**src/rtl/soc_estimator.sv**
```systemverilog
// Coulomb-counting state-of-charge estimator: integrates signed current samples
// into a residual accumulator and steps an 8-bit SoC percentage by at most 1% per cycle.
module soc_estimator #(
    parameter logic [31:0] COUNTS_PER_PCT = 32'd36000,
    parameter int          ACC_W          = 32
) (
    input  logic               clk,
    input  logic               rst,
    input  logic signed [15:0] current_ma,
    input  logic               sample_valid,
    input  logic               soc_load,
    input  logic [7:0]         soc_load_value,
    output logic [7:0]         soc_percent,
    output logic               soc_valid,
    output logic               soc_update,
    output logic               soc_sat
);

    typedef enum logic [0:0] {
        ST_INIT = 1'b0,
        ST_RUN  = 1'b1
    } state_t;

    localparam logic signed [ACC_W-1:0] CPP_POS  = ACC_W'(COUNTS_PER_PCT);
    localparam logic signed [ACC_W-1:0] CPP_NEG  = -CPP_POS;
    localparam logic signed [ACC_W-1:0] ACC_ZERO = {ACC_W{1'b0}};
    localparam logic [7:0]              SOC_MAX  = 8'd100;

    state_t                  state_q, state_d;
    logic [7:0]              soc_q, soc_d;
    logic                    valid_q, valid_d;
    logic                    update_q, update_d;
    logic                    sat_q, sat_d;
    logic signed [ACC_W-1:0] residual_q, residual_d;

    logic signed [ACC_W-1:0] sample_ext_s;
    logic signed [ACC_W-1:0] addend_s;
    logic signed [ACC_W-1:0] r_sum_s;

    assign sample_ext_s = {{(ACC_W-16){current_ma[15]}}, current_ma};

    // Residual plus the incoming sample, if any.
    always_comb begin
        addend_s = ACC_ZERO;
        if (sample_valid) begin
            addend_s = sample_ext_s;
        end else begin
            addend_s = ACC_ZERO;
        end
        r_sum_s = residual_q + addend_s;
    end

    // Next-state logic: load has priority over integration and any pending step.
    always_comb begin
        state_d    = state_q;
        soc_d      = soc_q;
        valid_d    = valid_q;
        residual_d = residual_q;
        update_d   = 1'b0;
        sat_d      = 1'b0;

        if (soc_load) begin
            state_d    = ST_RUN;
            valid_d    = 1'b1;
            residual_d = ACC_ZERO;
            if (soc_load_value > SOC_MAX) begin
                soc_d = SOC_MAX;
            end else begin
                soc_d = soc_load_value;
            end
        end else begin
            case (state_q)
                ST_INIT: begin
                    residual_d = ACC_ZERO;
                end
                ST_RUN: begin
                    if (r_sum_s >= CPP_POS) begin
                        if (soc_q < SOC_MAX) begin
                            soc_d      = soc_q + 8'd1;
                            residual_d = r_sum_s - CPP_POS;
                            update_d   = 1'b1;
                        end else begin
                            // Full pack: surplus charge is discarded, not banked.
                            residual_d = ACC_ZERO;
                            sat_d      = 1'b1;
                        end
                    end else if (r_sum_s <= CPP_NEG) begin
                        if (soc_q > 8'd0) begin
                            soc_d      = soc_q - 8'd1;
                            residual_d = r_sum_s + CPP_POS;
                            update_d   = 1'b1;
                        end else begin
                            residual_d = ACC_ZERO;
                            sat_d      = 1'b1;
                        end
                    end else begin
                        residual_d = r_sum_s;
                    end
                end
                default: begin
                    state_d    = ST_INIT;
                    residual_d = ACC_ZERO;
                end
            endcase
        end
    end

    // State and output registers with synchronous reset.
    always_ff @(posedge clk) begin
        if (rst) begin
            state_q    <= ST_INIT;
            soc_q      <= 8'd0;
            valid_q    <= 1'b0;
            update_q   <= 1'b0;
            sat_q      <= 1'b0;
            residual_q <= ACC_ZERO;
        end else begin
            state_q    <= state_d;
            soc_q      <= soc_d;
            valid_q    <= valid_d;
            update_q   <= update_d;
            sat_q      <= sat_d;
            residual_q <= residual_d;
        end
    end

    assign soc_percent = soc_q;
    assign soc_valid   = valid_q;
    assign soc_update  = update_q;
    assign soc_sat     = sat_q;

endmodule

```
**config.mk**
```make
export PLATFORM = asap7
export DESIGN_NAME = soc_estimator
export DESIGN_NICKNAME = d
export VERILOG_FILES = /design/src/rtl/soc_estimator.sv
export SDC_FILE = /design/constraint.sdc
export NUM_CORES = 1
export LEC_CHECK = 0
export ABC_CLOCK_PERIOD_IN_PS = 1400
export BUFFER_PORTS_ARGS = -buffer_cell BUFx2_ASAP7_75t_R
export CORE_MARGIN = 2
export CORE_UTILIZATION = 48
export CORNER = WC
export DETAILED_ROUTE_END_ITERATION = 12
export HOLD_SLACK_MARGIN = 10.0
export PLACE_DENSITY_LB_ADDON = 0.2
export SLEW_MARGIN = 20
export SYNTH_ARGS = -nofsm -noshare
export SYNTH_HDL_FRONTEND = slang
export SYNTH_SLANG_ARGS = --single-unit
export TNS_END_PERCENT = 10
```
**constraint.sdc**
```tcl
# times in ps, capacitances in fF
create_clock -name clk -period 1400 [get_ports clk]
set_input_delay 140 -clock clk [delete_from_list [all_inputs] [get_ports clk]]
set_output_delay 140 -clock clk [all_outputs]
set_load 3 [all_outputs]
```
# Yosys cells after proc, flatten, opt, wreduce, memory -nomap -nowiden
# Index checks and enable logic that the tools add are counted.
# op_classes
bitwise_logic,1
mux,21
n_eq_ne,1
order_cmp,5
reduce_logical,6
addsub,5
# ops
operator,count
two-way mux 32 bit,5
case mux 32 bit (2 select lines),1
two-way mux 8 bit,7
adder 32 x 17 -> 32 bit (second input constant),1
adder 32 bit,1
greater-or-equal comparator 32 x 17 -> 1 bit (second input constant),1
<= comparator 32 x 17 -> 1 bit (second input constant),1
subtractor 32 x 17 -> 32 bit (second input constant),1
adder 8 x 1 -> 8 bit (second input constant),1
> comparator 8 x 1 -> 1 bit (second input constant),1
> comparator 8 x 7 -> 1 bit (second input constant),1
< comparator 8 x 7 -> 1 bit (second input constant),1
two-way mux 1 bit,8
subtractor 8 x 1 -> 8 bit (second input constant),1
nonzero test 3 bit,2
AND reduction 4 bit,1
!= test 3 x 2 -> 1 bit (second input constant),1
OR reduction 3 bit,1
nonzero test 2 bit,1
OR reduction 2 bit,1
inverter 1 bit,1
# word_totals
reg_bits,43
output_inout_bits,11
in_bits,28

# Logic depth before layout (Yosys ltp)
# Gate-level depths: netlist (run 1).
# logic_depth
ltp_word,7
mapped_depth,28

# Worst setup path after synthesis (run 1)
# Ideal clock, no wire load.
# synth_path
path_kind,input to register
from,input port sample_valid
to,"register soc_q[6], in the netlist soc_percent[6]"
required_time_ps,1370.1
setup_ps,29.9
path_stages,27
setup_slack_ps,108.1
arrival_ps,1262.0
path_cell_list,BUFx6f BUFx12f BUFx2 BUFx2 BUFx2 AND2x2 FAx1 INVx1 AO21x1 AO21x1 OA21x2 BUFx3 OA211x2 OR3x1 AO32x1 XOR2x2 OR5x1 OR3x2 OAI21x1 INVx3 FAx1 INVx1 AND5x1 INVx1 AO32x1 XNOR2x2 AOI221x1
# synth_via
elab_chain_len,6
word_cells_on_any_way,11
# synth_lines
item,line,text
from (decl),10,"input logic sample_valid,"
two-way mux 32 bit (*),45,if (sample_valid) begin
adder 32 bit (*),50,r_sum_s = residual_q + addend_s;
greater-or-equal comparator 32 x 17 -> 1 bit,77,if (r_sum_s >= CPP_POS) begin
two-way mux 8 bit,77,
two-way mux 8 bit,72,case (state_q)
two-way mux 8 bit,62,if (soc_load) begin
to (signal assigned),112,soc_q <= 8'd0;
to (signal assigned),119,soc_q <= soc_d;
to (decl),30,"logic [7:0] soc_q, soc_d;"
# Mark *: on every way between the ends. The rest lies on a longest branch, timed or not. The select of a mux whose other input is x is not followed.
# A chain may end at the register's enable or synchronous reset.

# Final worst setup path (run 1)
# layout_path
from,input port sample_valid
to,register residual_q[20]
# layout_via
elab_chain_len,7
word_cells_on_any_way,11
# layout_lines
item,line,text
two-way mux 32 bit (*),45,
adder 32 bit (*),50,
adder 32 x 17 -> 32 bit,90,residual_d = r_sum_s + CPP_POS;
two-way mux 32 bit,88,if (soc_q > 8'd0) begin
two-way mux 32 bit,87,end else if (r_sum_s <= CPP_NEG) begin
two-way mux 32 bit (*),77,
case mux 32 bit (2 select lines) (*),72,
to (signal assigned),123,residual_q <= residual_d;
to (decl),34,"logic signed [ACC_W-1:0] residual_q, residual_d;"
# Mark *: on every way between the ends. The rest lies on a longest branch, timed or not.

==> results of run 1 <==
[sequential cells by signal, indices dropped and copies added, names as in the netlist]
signal       count
soc_valid        1
soc_sat          1
residual_q      32
soc_percent      8
soc_update       1
[layout make-up]
| class | instances | area [um^2] | share of cell area (%) |
|---|---|---|---|
| Multi-Input combinational cell | 689 | 79.6 | 77.8 |
| Sequential cell | 43 | 12.5 | 12.2 |
| Timing Repair Buffer | 43 | 3.22 | 3.15 |
| Tap cell | 106 | 3.09 | 3.02 |
| Inverter | 68 | 3.02 | 2.95 |
| Clock buffer | 6 | 0.714 | 0.698 |
| Clock inverter | 2 | 0.175 | 0.171 |
[routing by layer]
metal	share of wire (%)	vias up	GRT usage, %	wire length (um)
M1	-	3132	-	-
M2	41	4527	18.9	938
M3	49	456	16.0	1130
M4	8.4	44	1.54	193
M5	1.7	2	1.03	40
M6	0	0	0	0
M7	0	-	0	0
[cell families (layout without fill, tap and decap cells)]
family | count (synthesis) | count (layout)
AO/OA/AOI/OAI | 273 | 273
XOR/XNOR | 86 | 86
adder cells (fa/ha/maj) | 3 | 3
buffers and inverters | 139 | 119
flip-flops | 43 | 43
AND/OR/NAND/NOR | 327 | 327
[placed cells by master, fill, tap and decap left out, types with 8 or more instances in the layout]
cell | Yosys | final
AND3x1 | 49 | 49
BUFx2 | 51 | 41
OA21x2 | 41 | 41
AND5x1 | 12 | 12
OR4x1 | 11 | 11
AND4x1 | 24 | 24
AO211x2 | 10 | 10
OAI22x1 | 11 | 11
NAND2x1 | 56 | 56
AO32x1 | 33 | 33
OAI21x1 | 26 | 26
OR2x2 | 20 | 20
OR3x1 | 29 | 29
XOR2x2 | 9 | 9
OA211x2 | 31 | 31
AND2x2 | 62 | 62
AO221x1 | 23 | 23
NOR2x1 | 45 | 45
AO22x1 | 11 | 11
NAND3x1 | 8 | 8
AO21x1 | 38 | 38
AOI211x1 | 9 | 9
XNOR2x2 | 74 | 74
AOI21x1 | 14 | 14
DFFHQNx1 | 43 | 43
INVx1 | 66 | 66
[critical path, delay by kind of cell]
family                     cells  cell delay [ps]
and+or+nand+nor                8              536
buffers and inverters          2               85
adders and majority gates      1               64
AOI/OAI and AO/OA              6              334
xor gates and xnor gates       1               48
[power groups by stage]
stage	Combinational [mW]	Clock, mW	Sequential, mW
finish	0.173	0.0183	0.0553
global route	0.181	0.0195	0.0561
CTS	0.172	0.0185	0.0551
detailed placement	0.171	0	0.0564
global placement	0.172	0	0.0565
floorplan	0.166	0	0.0469
[final timing paths]
check	from	to	slack, ps	cells past startpoint
worst min register to register	soc_percent[6]$_SDFFE_PP0P_	soc_percent[6]$_SDFFE_PP0P_	101	1
worst min-delay path	rst	soc_percent[1]$_SDFFE_PP0P_	91	2
worst max-delay path	sample_valid	residual_q[20]$_SDFF_PP0_	240	18
worst max register to register	residual_q[0]$_SDFF_PP0_	residual_q[20]$_SDFF_PP0_	281	17
[through the flow]
stage	utilization (%)	area [um^2]	hold WS (ps)
2_1_floorplan	-	101	95.4
3_3_place_gp	49.2	101	99.6
3_5_place_dp	49.2	101	100
4_1_cts	49.6	102	91.5
5_1_grt	49.6	102	90.8
6_report	49.6	102	90.7
==> impl_metrics.csv, run 1 <==
group,metric,value,unit
outcome,status,"finished clean",
power,swShare,45.7,%
clocking,htree_levels,2,
grt,grt_pass1_wl,3590,um
timing,timing.fmax,0.862,GHz
power,pwr-share-clk,7.4,%
routing,remaining_drc_errors,0,
placement,place_inst,949,
synth,yosysUniqueCellTypes,45,
power,ir_worst_vdd,0.761,mV
floorplanning,io_pins,39,
layout,layout.cells.non_filler,957,
layout,area_growth,1.31,%
clocking,clk_pin_slew,41,ps
grt,grt_max_degree,46,
power,powerDensity,2410,nW/um^2
routing,vias_per_cell,8.53,
placement,dp_hpwl,1830,um
worst_setup_path,critPathCaptureType,"flop",
synth,syn_area_per_cell,0.116,um^2
synth,synth_comb_area_leader,"compound AO/OA/AOI/OAI gates",
worst_setup_path,cp.required,1461,ps
synth,synth_nets,901,
synth,synth_top_area_cell,"DFFHQNx1",
worst_setup_path,cp.arrival,1222,ps
placement,portBuffers,38,
worst_setup_path,critical-path-max-stage-delay,157,ps
synth,synth_top_area_share,12.4,%
timing,fin_skew,6.14,ps
min_path,min_path_type,"input pin to flop",
clocking,cts_setup_buffers,0,
timing,rsz0062_at_grt,"no",
routing,routed_wl,2310,um
timing,finalHoldViolations,0,
grt,grt_pass1_vias,7156,
synth,synth_adder_area_share,0.534,%
synth,seq_area_frac_synth,12.4,%
clocking,hold_buffers,0,
timing,tightest_slew,236,ps
placement,place_ws,163,ps
floorplanning,die-height,18.5,um
synth,synth_area_leaders,"DFFHQNx1 12%, XNOR2x2 12%, AND2x2 5.4%",
synth,synthArstFlopShare,0,%
floorplanning,dieArea,343,um^2
power,p_leak,1140,nW
synth,yosys.area_share.simple,30.2,%
timing,min_period_over_period,82.9,%
synth,yosysMostFrequentCell,"XNOR2x2",
power,p_switching,113,uW
clocking,clock-sinks,43,
routing,drt_pass1_iterations,4,
routing,postRouteAntennaNets,0,
power,power,247,uW
synth,synth_seq_cells,43,
layout,nets,880,
worst_setup_path,cp_max_fo,18,
power,p_seq_share,22.4,%
synth,synthCells,871,
synth,synth_common_cells,"74 x XNOR2x2, 66 x INVx1, 62 x AND2x2",
synth,yosysWarnings,1,
synth,synth-xor-area-share,13.7,%
worst_setup_path,critPathLaunchType,"input pin",
floorplanning,rows,53,
layout,drive_gt1_share,37.3,%
routing,post_drt_wl_per_cell,2.41,um
layout,n_fill_cell,1116,
synth,syn_area,101,um^2
synth,ys.flop_type,"DFFHQNx1",
clocking,tritoncts,"done",
timing,fin_ws,240,ps
timing,period_minus_slack,1160,ps
timing,maxSlewViolCount,0,
worst_setup_path,critPathKind,"input pin to flop",
power,cell_internal_pwr,133,uW
worst_setup_path,crit_path_cell_trace,"BUFx3 -> AND2x2 -> AND2x2 -> FAx1 -> INVx1 -> AO21x1 -> AO21x1 -> OA21x2 -> OA211x2 -> OR3x1 -> AO32x1 -> XNOR2x2 -> OR5x1 -> OR4x1 -> AND3x1 -> OR5x1 -> OA221x2 -> NOR2x1",
placement,globalplace.congestion,0.599,
routing,vias,8161,
flow_run,max-cap-violations,0,
synth,synth_compound_area_share,34.4,%
clocking,clock_path_buffers,2,
timing,relSlewSlack,26.3,%
grt,grtUsageTotal,7.80,%
clocking,root_buffer,"BUFx4",
floorplanning,initial_core_util,49.0,%
clocking,cts_buffers,5,
clocking,clk_latency,86,ps
timing,fin_setup_tns,0,ps
floorplanning,fp.dieW,18.5,um
timing,setup_viol,0,
grt,gr-total-overflow,0,
clocking,cts.repair.resized,0,
routing,drt-initial-drc-count,218,
power,p_comb_share,70.2,%
floorplanning,core_area,206,um^2
worst_setup_path,cpMaxStageDelayCell,"OR5x1",
layout,num_antenna_cells,0,
No activity file was read; power rests on OpenSTA's default activity.
==> run 2, diff against run 1 <==
--- a/config.mk
+++ b/config.mk
@@ -5,7 +5,7 @@
 export SDC_FILE = /design/constraint.sdc
 export NUM_CORES = 1
 export LEC_CHECK = 0
-export ABC_CLOCK_PERIOD_IN_PS = 1400
+export ABC_CLOCK_PERIOD_IN_PS = 1000
 export BUFFER_PORTS_ARGS = -buffer_cell BUFx2_ASAP7_75t_R
 export CORE_MARGIN = 2
 export CORE_UTILIZATION = 48
==> constraint.sdc (replaced) <==
# times in ps, capacitances in fF
create_clock -name clk -period 1000 [get_ports clk]
set_input_delay 100 -clock clk [delete_from_list [all_inputs] [get_ports clk]]
set_output_delay 100 -clock clk [all_outputs]
set_load 3 [all_outputs]
==> impl_metrics.csv, run 2 (synthesis results as in run 1) <==
group,metric,value,unit
floorplanning,core_area,206,um^2
clocking,clock_path_buffers,2,
placement,globalplace.congestion,0.582,
power,power,391,uW
routing,post_drt_wl_per_cell,2.16,um
clocking,root_buffer,"BUFx4",
worst_setup_path,critPathLaunchType,"flop",
routing,remaining_drc_errors,0,
power,ir_worst_vdd,1.06,mV
timing,tightest_slew,142,ps
routing,vias_per_cell,7.84,
grt,gr-total-overflow,0,
power,powerDensity,3360,nW/um^2
floorplanning,fp.dieW,18.5,um
layout,layout_commonest_cell,"BUFx2",
timing,fin_ws,6.18,ps
worst_setup_path,critPathCaptureType,"flop",
timing,relSlewSlack,55.7,%
layout,drive_gt1_share,48.0,%
placement,dp_hpwl,2020,um
timing,setup_viol,0,
worst_setup_path,cp.required,1065,ps
worst_setup_path,cpMaxStageDelayCell,"DFFHQNx1",
worst_setup_path,crit_path_cell_trace,"INVx1 -> AND2x2 -> FAx1 -> BUFx3 -> AOI22x1 -> OA211x2 -> OA21x2 -> OA211x2 -> OR3x1 -> AO32x1 -> XOR2x2 -> OR5x1 -> OR3x2 -> OAI21x1 -> INVx3 -> FAx1 -> INVx1 -> AND5x1 -> INVx1 -> AO32x1 -> XNOR2x2 -> AOI221x1",
timing,rsz0062_at_grt,"yes",
grt,grt_max_degree,29,
layout,most-common-layout-cells,"186 x BUFx2, 74 x XNOR2x2, 66 x INVx1",
routing,drt-initial-drc-count,239,
min_path,min_path_type,"input pin to flop",
layout,area_growth,15.2,%
flow_run,max-cap-violations,0,
floorplanning,initial_core_util,49.0,%
timing,fin_skew,6.66,ps
layout,ff_latch_area,12.5,um^2
worst_setup_path,critPathKind,"flop to flop",
worst_setup_path,cp_max_fo,5,
routing,routed_wl,2440,um
clocking,cts_buffers,5,
layout,largest_reg_flops,32,
placement,portBuffers,38,
layout,n_fill_cell,1234,
clocking,clock-sinks,43,
layout,num_antenna_cells,0,
layout,largest_register,"residual_q",
layout,fin_util,56.4,%
layout,multi_input_area,79.8,um^2
floorplanning,rows,53,
power,p_leak,1440,nW
worst_setup_path,critPathTopFamily,"compound AO/OA/AOI/OAI gates",
timing,timing.fmax,1.01,GHz
clocking,clk_latency,88,ps
timing,min_period_over_period,99.4,%
grt,grt_pass1_vias,7823,
floorplanning,io_pins,39,
clocking,htree_levels,2,
timing,maxSlewViolCount,0,
grt,grt_pass1_wl,3820,um
grt,grtUsageTotal,8.31,%
routing,drt_pass1_iterations,4,
timing,finalHoldViolations,0,
worst_setup_path,cp.arrival,1059,ps
floorplanning,dieArea,343,um^2
clocking,tritoncts,"done",
worst_setup_path,critical-path-max-stage-delay,86,ps
layout,nets,1053,
routing,postRouteAntennaNets,0,
worst_setup_path,crit_buf_inv,5,
outcome,status,"finished clean",
floorplanning,die-height,18.5,um
placement,place_ws,-68.0,ps
routing,vias,8864,
timing,period_minus_slack,994,ps
clocking,hold_buffers,0,
clocking,clk_pin_slew,44,ps
worst_setup_path,critical_path.most_common_cell,"INVx1",
==> run 2: area by class of cell <==
cell class / instances / area share [%]
clock buffer: 7 / 0.914
inverter: 68 / 2.59
tap: 106 / 2.65
clock inverter: 1 / 0.0877
sequential: 43 / 10.8
multi-input combinational: 689 / 68.5
timing repair buffer: 216 / 14.5
==> run 2: path summary, 6_finish.rpt <==
| kind | startpoint | endpoint | slack, ps | depth (start not counted) |
|---|---|---|---|---|
| min | rst | soc_percent[1]$_SDFFE_PP0P_ | 50 | 2 |
| max | residual_q[0]$_SDFF_PP0_ | soc_percent[6]$_SDFFE_PP0P_ | 6 | 22 |
| max reg2reg | residual_q[0]$_SDFF_PP0_ | soc_percent[6]$_SDFFE_PP0P_ | 6 | 22 |
| min reg2reg | soc_percent[6]$_SDFFE_PP0P_ | soc_percent[6]$_SDFFE_PP0P_ | 102 | 1 |
==> run 2: power breakdown <==
group	leakage [nW]	total (mW)	switching, mW	internal, mW
logic	1300	0.286	0.136	0.149
clock network	21.8	0.0324	0.0155	0.0169
registers	117	0.0733	0.0171	0.0562
==> run 2: worst reg2reg max path, stage delays in order, from the launching register on <==
cell and delay [ps]:
DFFHQNx1 86, INVx1 20, AND2x2 38, FAx1 40
BUFx3 42, AOI22x1 14, OA211x2 61, OA21x2 48
OA211x2 52, OR3x1 54, AO32x1 57, XOR2x2 45
OR5x1 64, OR3x2 60, OAI21x1 30, INVx3 18
FAx1 45, INVx1 32, AND5x1 39, INVx1 12
AO32x1 37, XNOR2x2 56, AOI221x1 22
==> run 2: timing repair <==
| action | 4_1_cts | 5_1_grt |
|---|---|---|
| setup buffers | 4 | 1 |
| resized for setup | 0 | 4 |
| pin swaps | 1 | 10 |
| endpoints found under the setup margin | 6 | 20 |
==> run 2: routing by layer <==
layer | global-route usage (%) | vias up | wire length, um
M2 | 20.1 | 4876 | 975
M5 | 0.980 | 0 | 37
M7 | 0 | - | 0
M6 | 0 | 0 | 0
M4 | 1.33 | 36 | 213
M3 | 17.4 | 474 | 1220
M1 | - | 3478 | -
==> run 2: metrics by stage <==
stage          hold WS (ps)  area [um^2]  instances  TNS (ps)
6_report               49.9          116       1130         0
5_1_grt                45.5          116       1130      -131
4_1_cts                47.6          116       1129    -0.189
3_5_place_dp            101          115       1117     -1281
3_3_place_gp            101          115       1117      -902
2_1_floorplan          95.4          102        871     -4445
==> run 3, diff against run 2 <==
==> constraint.sdc (replaced) <==
# times in ps, capacitances in fF
create_clock -name clk -period 1000 [get_ports clk]
set_input_delay 250 -clock clk [delete_from_list [all_inputs] [get_ports clk]]
set_output_delay 250 -clock clk [all_outputs]
set_load 3 [all_outputs]
==> impl_metrics.csv, run 3 (synthesis results as in run 1) <==
group,metric,value,unit
outcome,violations,"setup timing",
worst_setup_path,cp.required,1065,ps
layout,largest_reg_flops,32,
clocking,clk_latency,88,ps
clocking,root_buffer,"BUFx4",
worst_setup_path,cp_max_fo,21,
grt,grt_max_degree,28,
power,powerDensity,3270,nW/um^2
grt,grt_pass1_vias,8116,
worst_setup_path,critPathLaunchType,"input pin",
floorplanning,core_area,206,um^2
floorplanning,initial_core_util,49.0,%
clocking,cts_buffers,5,
grt,gr-total-overflow,0,
timing,timing.fmax,0.922,GHz
timing,relSlewSlack,58.8,%
floorplanning,dieArea,343,um^2
placement,place_inst,1185,
grt,grt_pass1_wl,3930,um
routing,routed_wl,2490,um
power,power,398,uW
flow_run,max-cap-violations,0,
layout,most-common-layout-cells,"223 x BUFx2, 74 x XNOR2x2, 66 x INVx1",
worst_setup_path,critPathCaptureType,"flop",
floorplanning,io_pins,39,
placement,globalplace.congestion,0.573,
placement,dp_hpwl,2080,um
layout,num_antenna_cells,0,
layout,layout_commonest_cell,"BUFx2",
layout,nets,1118,
power,ir_worst_vdd,1.06,mV
timing,finalHoldViolations,0,
layout,area_growth,20.5,%
floorplanning,rows,53,
timing,hold_slack,103,ps
worst_setup_path,crit_buf_inv,6,
timing,fin_skew,7.94,ps
clocking,hold_buffers,0,
clocking,clock-sinks,43,
placement,portBuffers,38,
worst_setup_path,critPathTopFamily,"compound AO/OA/AOI/OAI gates",
clocking,tritoncts,"done",
worst_setup_path,cp.arrival,1150,ps
min_path,min_path_type,"flop to flop",
routing,postRouteAntennaNets,0,
layout,drive_gt1_share,51.1,%
timing,min_period_over_period,108,%
worst_setup_path,critPathKind,"input pin to flop",
outcome,status,"finished, violations left",
layout,n_fill_cell,1221,
routing,remaining_drc_errors,0,
routing,post_drt_wl_per_cell,2.08,um
worst_setup_path,critical-path-max-stage-delay,62,ps
layout,fin_util,59.0,%
power,p_leak,1560,nW
timing,setup_viol,41,
timing,period_minus_slack,1085,ps
routing,vias,9069,
routing,drt-initial-drc-count,233,
clocking,clock_path_buffers,2,
timing,maxSlewViolCount,0,
timing,fin_ws,-84.9,ps
routing,drt_pass1_iterations,4,
floorplanning,fp.dieW,18.5,um
clocking,htree_levels,2,
worst_setup_path,crit_path_cell_trace,"BUFx12f -> BUFx3 -> BUFx6f -> OA211x2 -> AO221x1 -> AO32x1 -> OA211x2 -> OR3x1 -> AO32x1 -> XOR2x2 -> OR5x1 -> OR3x2 -> OAI21x1 -> INVx3 -> FAx1 -> INVx1 -> AND5x1 -> INVx1 -> AO32x1 -> XNOR2x2 -> AOI221x1",
worst_setup_path,critical_path.most_common_cell,"AO32x1",
routing,vias_per_cell,7.60,
layout,largest_register,"residual_q",
placement,place_ws,-208,ps
layout,layout.cells.non_filler,1194,
clocking,clk_pin_slew,44,ps
grt,grtUsageTotal,8.53,%
worst_setup_path,cpMaxStageDelayCell,"OR5x1",
timing,tightest_slew,132,ps
floorplanning,die-height,18.5,um
timing,rsz0062_at_grt,"yes",
run 3: cell count changes in the layout (fill, tap and decap cells not counted), sizes merged:
cell and change:
BUF +64
run 3: what timing repair did:
action | in CTS | in global routing
setup buffers | 1 | 1
pin swaps | 20 | 21
setup endpoints to repair | 42 | 42
cloned | 0 | 0
gates resized for setup | 20 | 6
run 3: layout make-up:
| type | instances | area (um^2) | share of cell area [%] |
|---|---|---|---|
| inverters | 68 | 3.02 | 2.48 |
| flip-flops and latches | 43 | 12.5 | 10.3 |
| clock buffers | 6 | 0.714 | 0.587 |
| multi-input cells | 689 | 79.9 | 65.6 |
| clock inverters | 1 | 0.102 | 0.0838 |
| repair buffers | 281 | 22.4 | 18.4 |
| well taps | 106 | 3.09 | 2.54 |
run 3: where the power goes:
part           internal, mW  switching (mW)
registers            0.0562          0.0172
clock network        0.0109          0.0145
logic                 0.159           0.139
total                 0.226           0.171
run 3: worst paths after layout:
path,endpoint,from,slack [ps],cells after the start
hold reg to reg,soc_percent[6]$_SDFFE_PP0P_,soc_percent[6]$_SDFFE_PP0P_,103,1
hold / removal,soc_percent[6]$_SDFFE_PP0P_,soc_percent[6]$_SDFFE_PP0P_,103,1
setup / recovery,soc_percent[6]$_SDFFE_PP0P_,sample_valid,-85,21
setup reg to reg,soc_percent[6]$_SDFFE_PP0P_,residual_q[0]$_SDFF_PP0_,8,22
run 3: per-layer routing:
metal | vias up | global-route usage, % | routed length, um | part of all wire [%]
M1 | 3607 | - | - | -
M3 | 474 | 18.1 | 1230 | 50
M4 | 28 | 1.71 | 213 | 8.6
M6 | 0 | 0 | 0 | 0
M2 | 4960 | 20.2 | 1010 | 41
M5 | 0 | 0.840 | 30 | 1.2
M7 | - | 0 | 0 | 0
run 3: stage by stage:
step | setup TNS, ps | instance area, um^2
2_1_floorplan | -10745 | 102
3_3_place_gp | -7105 | 120
3_5_place_dp | -7361 | 120
4_1_cts | -2676 | 122
5_1_grt | -3359 | 122
6_report | -2578 | 122
